==> src/rtl/uart_pkg.sv <==
// Shared constants for the UART receive path: FSM encoding, parity selectors and legal oversampling ratios.
package uart_pkg;

    localparam int unsigned WIDTH   = 8;
    localparam int unsigned PRESC_W = 6;

    typedef enum logic [2:0] {
        IDLE   = 3'd0,
        START  = 3'd1,
        DATA   = 3'd2,
        PARITY = 3'd3,
        STOP   = 3'd4
    } rx_state_t;

    localparam logic PAR_EVEN = 1'b0;
    localparam logic PAR_ODD  = 1'b1;

    localparam logic [PRESC_W-1:0] PRESC_8  = PRESC_W'(8);
    localparam logic [PRESC_W-1:0] PRESC_16 = PRESC_W'(16);
    localparam logic [PRESC_W-1:0] PRESC_32 = PRESC_W'(32);

endpackage

==> src/rtl/uart_rx_sampler.sv <==
// Per-bit timing: counts oversampling ticks, takes three mid-bit samples and
// reports the majority value plus the sample-ready and end-of-bit strobes.
module uart_rx_sampler #(
    parameter int unsigned presc_w = 6
) (
    input  logic               i_clk,
    input  logic               i_rst_n,
    input  logic               i_run,
    input  logic               i_rx_s,
    input  logic [presc_w-1:0] i_presc,
    output logic               o_bit_c,
    output logic               o_sample_done_c,
    output logic               o_bit_done_c
);

    logic [presc_w-1:0] r_edge_cnt;
    logic [presc_w-1:0] w_half;
    logic [presc_w-1:0] w_last;
    logic               r_s0;
    logic               r_s1;
    logic               r_s2;

    assign w_half = i_presc >> 1;
    assign w_last = i_presc - presc_w'(1);

    // Wrap at Prescale-1 so an illegal ratio still cycles rather than sticking.
    always_ff @(posedge i_clk or negedge i_rst_n) begin
        if (!i_rst_n) begin
            r_edge_cnt <= '0;
            r_s0       <= 1'b1;
            r_s1       <= 1'b1;
            r_s2       <= 1'b1;
        end else begin
            if (!i_run) begin
                r_edge_cnt <= '0;
            end else if (r_edge_cnt == w_last) begin
                r_edge_cnt <= '0;
            end else begin
                r_edge_cnt <= r_edge_cnt + presc_w'(1);
            end
            if (r_edge_cnt == (w_half - presc_w'(1))) r_s0 <= i_rx_s;
            if (r_edge_cnt == w_half)                 r_s1 <= i_rx_s;
            if (r_edge_cnt == (w_half + presc_w'(1))) r_s2 <= i_rx_s;
        end
    end

    assign o_bit_c         = (r_s0 & r_s1) | (r_s0 & r_s2) | (r_s1 & r_s2);
    assign o_sample_done_c = (r_edge_cnt == (w_half + presc_w'(2)));
    assign o_bit_done_c    = (r_edge_cnt == w_last);

endmodule

==> src/rtl/uart_rx_frame.sv <==
// UART receiver front-end: synchronizes RX, deframes start/data/parity/stop
// and emits one byte per good frame with a single-cycle valid pulse.
module uart_rx_frame
    import uart_pkg::*;
#(
    parameter int unsigned width   = WIDTH,
    parameter int unsigned presc_w = PRESC_W
) (
    input  logic               CLK,
    input  logic               Reset,
    input  logic               RX_IN,
    input  logic [presc_w-1:0] Prescale,
    input  logic               PAR_EN,
    input  logic               PAR_TYP,
    output logic [width-1:0]   P_DATA,
    output logic               Data_Valid,
    output logic               Parity_Error,
    output logic               Stop_Error
);

    localparam int unsigned BIT_CNT_W = (width > 1) ? $clog2(width) : 1;
    localparam logic [BIT_CNT_W-1:0] LAST_BIT = BIT_CNT_W'(width - 1);

    rx_state_t              r_state;
    rx_state_t              w_state_nxt;
    logic                   r_sync1;
    logic                   r_rx_s;
    logic [BIT_CNT_W-1:0]   r_bit_cnt;
    logic [BIT_CNT_W-1:0]   w_bit_cnt_nxt;
    logic [width-1:0]       r_shift;
    logic [width-1:0]       w_shift_nxt;
    logic                   r_par_bad;
    logic                   w_par_bad_nxt;
    logic [presc_w-1:0]     r_presc;
    logic [presc_w-1:0]     w_presc_nxt;
    logic                   r_par_en;
    logic                   w_par_en_nxt;
    logic                   r_par_typ;
    logic                   w_par_typ_nxt;
    logic [width-1:0]       r_p_data;
    logic [width-1:0]       w_p_data_nxt;
    logic                   r_dv;
    logic                   w_dv_nxt;
    logic                   r_par_err;
    logic                   w_par_err_nxt;
    logic                   r_stop_err;
    logic                   w_stop_err_nxt;
    logic                   w_frame_start;
    logic [presc_w-1:0]     w_presc_s;
    logic                   w_run;
    logic                   w_bit;
    logic                   w_sample_done;
    logic                   w_bit_done;

    // Live ratio while idle so the detection cycle already counts as tick 0.
    assign w_presc_s = (r_state == IDLE) ? Prescale : r_presc;
    assign w_run     = (w_state_nxt != IDLE);

    uart_rx_sampler #(
        .presc_w (presc_w)
    ) u_sampler (
        .i_clk           (CLK),
        .i_rst_n         (Reset),
        .i_run           (w_run),
        .i_rx_s          (r_rx_s),
        .i_presc         (w_presc_s),
        .o_bit_c         (w_bit),
        .o_sample_done_c (w_sample_done),
        .o_bit_done_c    (w_bit_done)
    );

    always_ff @(posedge CLK or negedge Reset) begin
        if (!Reset) begin
            r_sync1 <= 1'b1;
            r_rx_s  <= 1'b1;
        end else begin
            r_sync1 <= RX_IN;
            r_rx_s  <= r_sync1;
        end
    end

    always_ff @(posedge CLK or negedge Reset) begin
        if (!Reset) begin
            r_state <= IDLE;
        end else begin
            r_state <= w_state_nxt;
        end
    end

    always_comb begin
        w_state_nxt    = r_state;
        w_bit_cnt_nxt  = r_bit_cnt;
        w_shift_nxt    = r_shift;
        w_par_bad_nxt  = r_par_bad;
        w_presc_nxt    = r_presc;
        w_par_en_nxt   = r_par_en;
        w_par_typ_nxt  = r_par_typ;
        w_p_data_nxt   = r_p_data;
        w_dv_nxt       = 1'b0;
        w_par_err_nxt  = r_par_err;
        w_stop_err_nxt = r_stop_err;
        w_frame_start  = 1'b0;

        unique case (r_state)
            IDLE: begin
                if (!r_rx_s) begin
                    w_state_nxt   = START;
                    w_frame_start = 1'b1;
                end
            end
            START: begin
                if (w_sample_done && w_bit) begin
                    w_state_nxt = IDLE;
                end else if (w_bit_done) begin
                    w_state_nxt = DATA;
                end
            end
            DATA: begin
                if (w_sample_done) w_shift_nxt[r_bit_cnt] = w_bit;
                if (w_bit_done) begin
                    if (r_bit_cnt == LAST_BIT) begin
                        w_bit_cnt_nxt = '0;
                        w_state_nxt   = r_par_en ? PARITY : STOP;
                    end else begin
                        w_bit_cnt_nxt = r_bit_cnt + BIT_CNT_W'(1);
                    end
                end
            end
            PARITY: begin
                if (w_sample_done) begin
                    w_par_bad_nxt = (w_bit != ((^r_shift) ^ (r_par_typ == PAR_ODD)));
                end
                if (w_bit_done) w_state_nxt = STOP;
            end
            STOP: begin
                if (w_bit_done) begin
                    w_par_err_nxt  = r_par_bad;
                    w_stop_err_nxt = !w_bit;
                    if (w_bit && !r_par_bad) begin
                        w_p_data_nxt = r_shift;
                        w_dv_nxt     = 1'b1;
                    end
                    // A line already low here is the next frame's start bit.
                    if (!r_rx_s) begin
                        w_state_nxt   = START;
                        w_frame_start = 1'b1;
                    end else begin
                        w_state_nxt = IDLE;
                    end
                end
            end
            default: w_state_nxt = IDLE;
        endcase

        if (w_frame_start) begin
            w_presc_nxt   = Prescale;
            w_par_en_nxt  = PAR_EN;
            w_par_typ_nxt = PAR_TYP;
            w_bit_cnt_nxt = '0;
            w_par_bad_nxt = 1'b0;
        end
    end

    always_ff @(posedge CLK or negedge Reset) begin
        if (!Reset) begin
            r_bit_cnt  <= '0;
            r_shift    <= '0;
            r_par_bad  <= 1'b0;
            r_presc    <= PRESC_8;
            r_par_en   <= 1'b0;
            r_par_typ  <= PAR_EVEN;
            r_p_data   <= '0;
            r_dv       <= 1'b0;
            r_par_err  <= 1'b0;
            r_stop_err <= 1'b0;
        end else begin
            r_bit_cnt  <= w_bit_cnt_nxt;
            r_shift    <= w_shift_nxt;
            r_par_bad  <= w_par_bad_nxt;
            r_presc    <= w_presc_nxt;
            r_par_en   <= w_par_en_nxt;
            r_par_typ  <= w_par_typ_nxt;
            r_p_data   <= w_p_data_nxt;
            r_dv       <= w_dv_nxt;
            r_par_err  <= w_par_err_nxt;
            r_stop_err <= w_stop_err_nxt;
        end
    end

    assign P_DATA       = r_p_data;
    assign Data_Valid   = r_dv;
    assign Parity_Error = r_par_err;
    assign Stop_Error   = r_stop_err;

endmodule

==> config.mk <==
export PLATFORM = ihp-sg13g2
export DESIGN_NAME = uart_rx_frame
export DESIGN_NICKNAME = d
export VERILOG_FILES = /design/src/rtl/uart_pkg.sv /design/src/rtl/uart_rx_sampler.sv /design/src/rtl/uart_rx_frame.sv
export SDC_FILE = /design/constraint.sdc
export NUM_CORES = 1
export LEC_CHECK = 0
export BUFFER_PORTS_ARGS = -buffer_cell sg13g2_buf_1
export CELL_PAD_IN_SITES_DETAIL_PLACEMENT = 0
export CELL_PAD_IN_SITES_GLOBAL_PLACEMENT = 2
export CORE_MARGIN = 30
export CORE_UTILIZATION = 38
export DETAILED_ROUTE_END_ITERATION = 10
export PLACE_DENSITY_LB_ADDON = 0.15
export SKIP_LAST_GASP = 1
export SYNTH_ARGS = -nofsm -noshare
export SYNTH_HDL_FRONTEND = slang
export SYNTH_HIERARCHICAL = 1
export SYNTH_SLANG_ARGS = --single-unit
==> constraint.sdc <==
create_clock -name CLK -period 2.25 [get_ports CLK]
set_input_delay 0.225 -clock CLK [delete_from_list [all_inputs] [get_ports CLK]]
set_output_delay 0.225 -clock CLK [all_outputs]
set_load 0.01 [all_outputs]
==> impl_metrics.env <==
export IMPL_avgSynthCellArea_sq_um=18.58
export IMPL_syn_cell_area_sq_mm=0.004906
export IMPL_power_density_mw_per_mm2=282.3
export IMPL_fillers=781
export IMPL_relSlewSlack=0.9100
export IMPL_finalHoldViolCount=0
export IMPL_firstDrtPassIters=4
export IMPL_holdCritStartpoint="RX_IN"
export IMPL_grt_usage=0.03708
export IMPL_crit_start="r_state[0]"
export IMPL_grt_pass1_vias=2063
export IMPL_critPathKind="flop to flop"
export IMPL_path_cells="nor3_2, buf_8, mux2_2, nor4_2, nor2b_2, xnor2_1, nor4_2, buf_2, nand2_2, nor2_1, a21o_1, nor2_1, o21ai_1, inv_2, nor3_1"
export IMPL_initial_core_util=0.3951
export IMPL_htreeDepth=3
export IMPL_synth_cell_type_count=36
export IMPL_slowest_stage="mux2_2"
export IMPL_post_route_drc_count=0
export IMPL_die_area_sq_mm=0.03015
export IMPL_place_port_buffers=21
export IMPL_final_setup_worst_slack_ps=140.7
export IMPL_routed_wl_metal4_microns=117
export IMPL_hold_class="primary input to flop"
export IMPL_wl_per_cell_microns=24.96
export IMPL_synthFlopType="dfrbpq_1"
export IMPL_syn_to_final_growth_pct=6.546
export IMPL_route_metal3_wl_microns=4047
export IMPL_clock_sinks=45
export IMPL_fin_crit_sh=0.9375
export IMPL_critPathRequiredTime_ps=2340
export IMPL_wl_metal2_microns=3984
export IMPL_endpoint_kind="flop"
export IMPL_vias_per_cell=6.067
export IMPL_slowest_delay_ps=210
export IMPL_cts_buffer_depth=2
export IMPL_io_pins=22
export IMPL_die_h_microns=173.6
export IMPL_dp_hpwl_microns=6355
export IMPL_min_period_ps=2109
export IMPL_final_max_slew_violation_count=0
export IMPL_antenna_found_initial=0
export IMPL_worst_pin_slew_ps=225.7
export IMPL_crit_arrival_ps=2200
export IMPL_drv_fanout=0
export IMPL_rows=29
export IMPL_antenna_cells=0
export IMPL_synth_cells=264
export IMPL_grt_max_degree=9
export IMPL_clk_pin_slew_ps=50
export IMPL_cts_hold_buf=0
export IMPL_p_leak_nw=470.2
export IMPL_vias=1984
export IMPL_fin_skew_ps=5.134
export IMPL_reg2reg_slack_ps=140
export IMPL_max_cap_viol_count=0
export IMPL_die_w_microns=173.6
export IMPL_ant_nets=0
export IMPL_finalSetupViolations=0
export IMPL_ys_warn_count=4
export IMPL_cts_buffers=9
export IMPL_hold_ws_ps=98.23
export IMPL_pre_cts_ws_ps=32.21
export IMPL_dr_max_layer_used="Metal5"
export IMPL_grt_pass1_wl_microns=12900
export IMPL_core_area_sq_mm=0.01242
export IMPL_drtIter0Drc=78
export IMPL_clk_latency_ps=230
export IMPL_fin_util=0.4210
export IMPL_ys_seq_area_frac=0.4493
export IMPL_timing_rr_start="r_state[0]"
export IMPL_synth_seq_cells=45
export IMPL_final_layout_size_suffix_gt1_frac=0.09786
export IMPL_status="completed"
export IMPL_clockRootBuffer="buf_4"
export IMPL_grt_overflow=0
export IMPL_cp_max_fo=7
export IMPL_tap_cells=0
export IMPL_wl_microns=8161
export IMPL_final_nets=333
export IMPL_gp_congestion=0.4792
export IMPL_peakVddDrop_v=0.003548
export IMPL_synth_fp_nets=275
export IMPL_crit_path_start_kind="flop"
export IMPL_max_freq_ghz=0.4741
export IMPL_cts_tree="built"
[cell usage after synthesis (5+ instances only)]
library cell  count  area share
a21o_1            6       0.016
a21oi_1           5      0.0092
a221oi_1          6       0.018
and2_1            5      0.0092
buf_8             7       0.034
dfrbpq_1         45        0.45
inv_1            12       0.013
mux2_1           28        0.10
nand2_1          17       0.025
nand3_1           9       0.017
nand4_1           7       0.016
nor2_1           12       0.018
nor2b_1          13       0.024
nor3_1           13       0.024
o21ai_1          14       0.026
xnor2_1          23       0.068
xor2_1            7       0.021
[placed cells by master, fill, tap and decap left out, types with 2 or more instances in the layout]
cell / instances
nor4_2: 2
nand3_1: 9
buf_4: 11
mux2_1: 25
a21o_1: 6
nand3b_1: 3
nand2_1: 16
a21oi_1: 5
nor3_1: 13
xnor2_1: 23
inv_1: 14
nor2b_1: 12
nor2b_2: 3
nor4_1: 2
nand2b_1: 2
buf_2: 3
xor2_1: 7
buf_1: 61
or2_1: 3
nor2_1: 12
dfrbpq_1: 44
a22oi_1: 2
and2_1: 5
or4_1: 2
mux2_2: 4
nor3_2: 2
o21ai_1: 14
nand4_1: 7
a221oi_1: 6
[where the power goes]
group	internal [W]	total, W	switching (W)
sequential	0.00107	0.00108	0.00000652
combinational	0.0000200	0.0000483	0.0000282
clock	0.000171	0.000348	0.000177
[registers in the layout, indices dropped and copies added, names as in the netlist]
register	count
u_sampler/r_s2	1
u_sampler/r_edge_cnt	6
r_par_typ	1
P_DATA	8
Stop_Error	1
Parity_Error	1
u_sampler/r_s1	1
r_rx_s	1
r_sync1	1
r_shift	8
Data_Valid	1
r_state	3
r_bit_cnt	3
u_sampler/r_s0	1
r_par_bad	1
r_presc	6
r_par_en	1
[path summary, 6_finish.rpt]
path,to,cells after the start
setup / recovery,u_sampler/r_edge_cnt[2],15
hold / removal,r_sync1,2
setup reg to reg,u_sampler/r_edge_cnt[2],15
hold reg to reg,r_rx_s,0
max in group asynchronous,u_sampler/r_edge_cnt[1],3
min in group asynchronous,r_bit_cnt[0],1
[cell type report]
type / instances / area [sq um] / share of cell area
clock inverter: 3 / 16.33 / 0.003124
clock buffer: 13 / 159.7 / 0.03054
timing repair buffer: 63 / 493.5 / 0.09441
inverter: 12 / 67.13 / 0.01284
sequential: 45 / 2206 / 0.4221
multi-input combinational: 191 / 2284 / 0.4370
[what timing repair did]
action | in CTS | in global routing
endpoints found under the setup margin | 0 | 7
setup buffers | 0 | 13
gates resized for setup | 0 | 6
[metal layers]
layer	global-route usage	vias up
Metal1	-	1070
Metal2	0.08179	889
Metal5	0	-
Metal4	0	2
Metal3	0.06774	23
[per-stage QoR]
stage / power (W) / area [sq um] / setup TNS (ps) / std cells
after floorplan: 0.001118 / 4912 / -50.83 / 264
after global placement: 0.001142 / 4933 / 0 / 299
after detailed placement: 0.001142 / 4933 / 0 / 299
after CTS: 0.001488 / 5109 / 0 / 315
after global routing: 0.001525 / 5227 / -3.166 / 327
final: 0.001476 / 5227 / 0 / 327
[cell families (layout without fill, tap and decap cells)]
| kind of cell | after synthesis | count (layout) | share of synthesized area |
|---|---|---|---|
| buffers and inverters | 28 | 91 | 0.08765 |
| and+or+nand+nor | 99 | 99 | 0.1938 |
| muxes | 29 | 29 | 0.1076 |
| xor gates and xnor gates | 30 | 30 | 0.08876 |
| DFF | 45 | 45 | 0.4493 |
| AOI/OAI and AO/OA | 33 | 33 | 0.07284 |
[critical path, delay by kind of cell (launching register included)]
family | cells | cell delay (ps)
xor+xnor | 1 | 80
simple gates | 8 | 940
mux | 1 | 210
buf+inv | 3 | 360
compound gates | 2 | 190
flops | 1 | 190
Note: power is estimated with default switching activity, not from simulation.
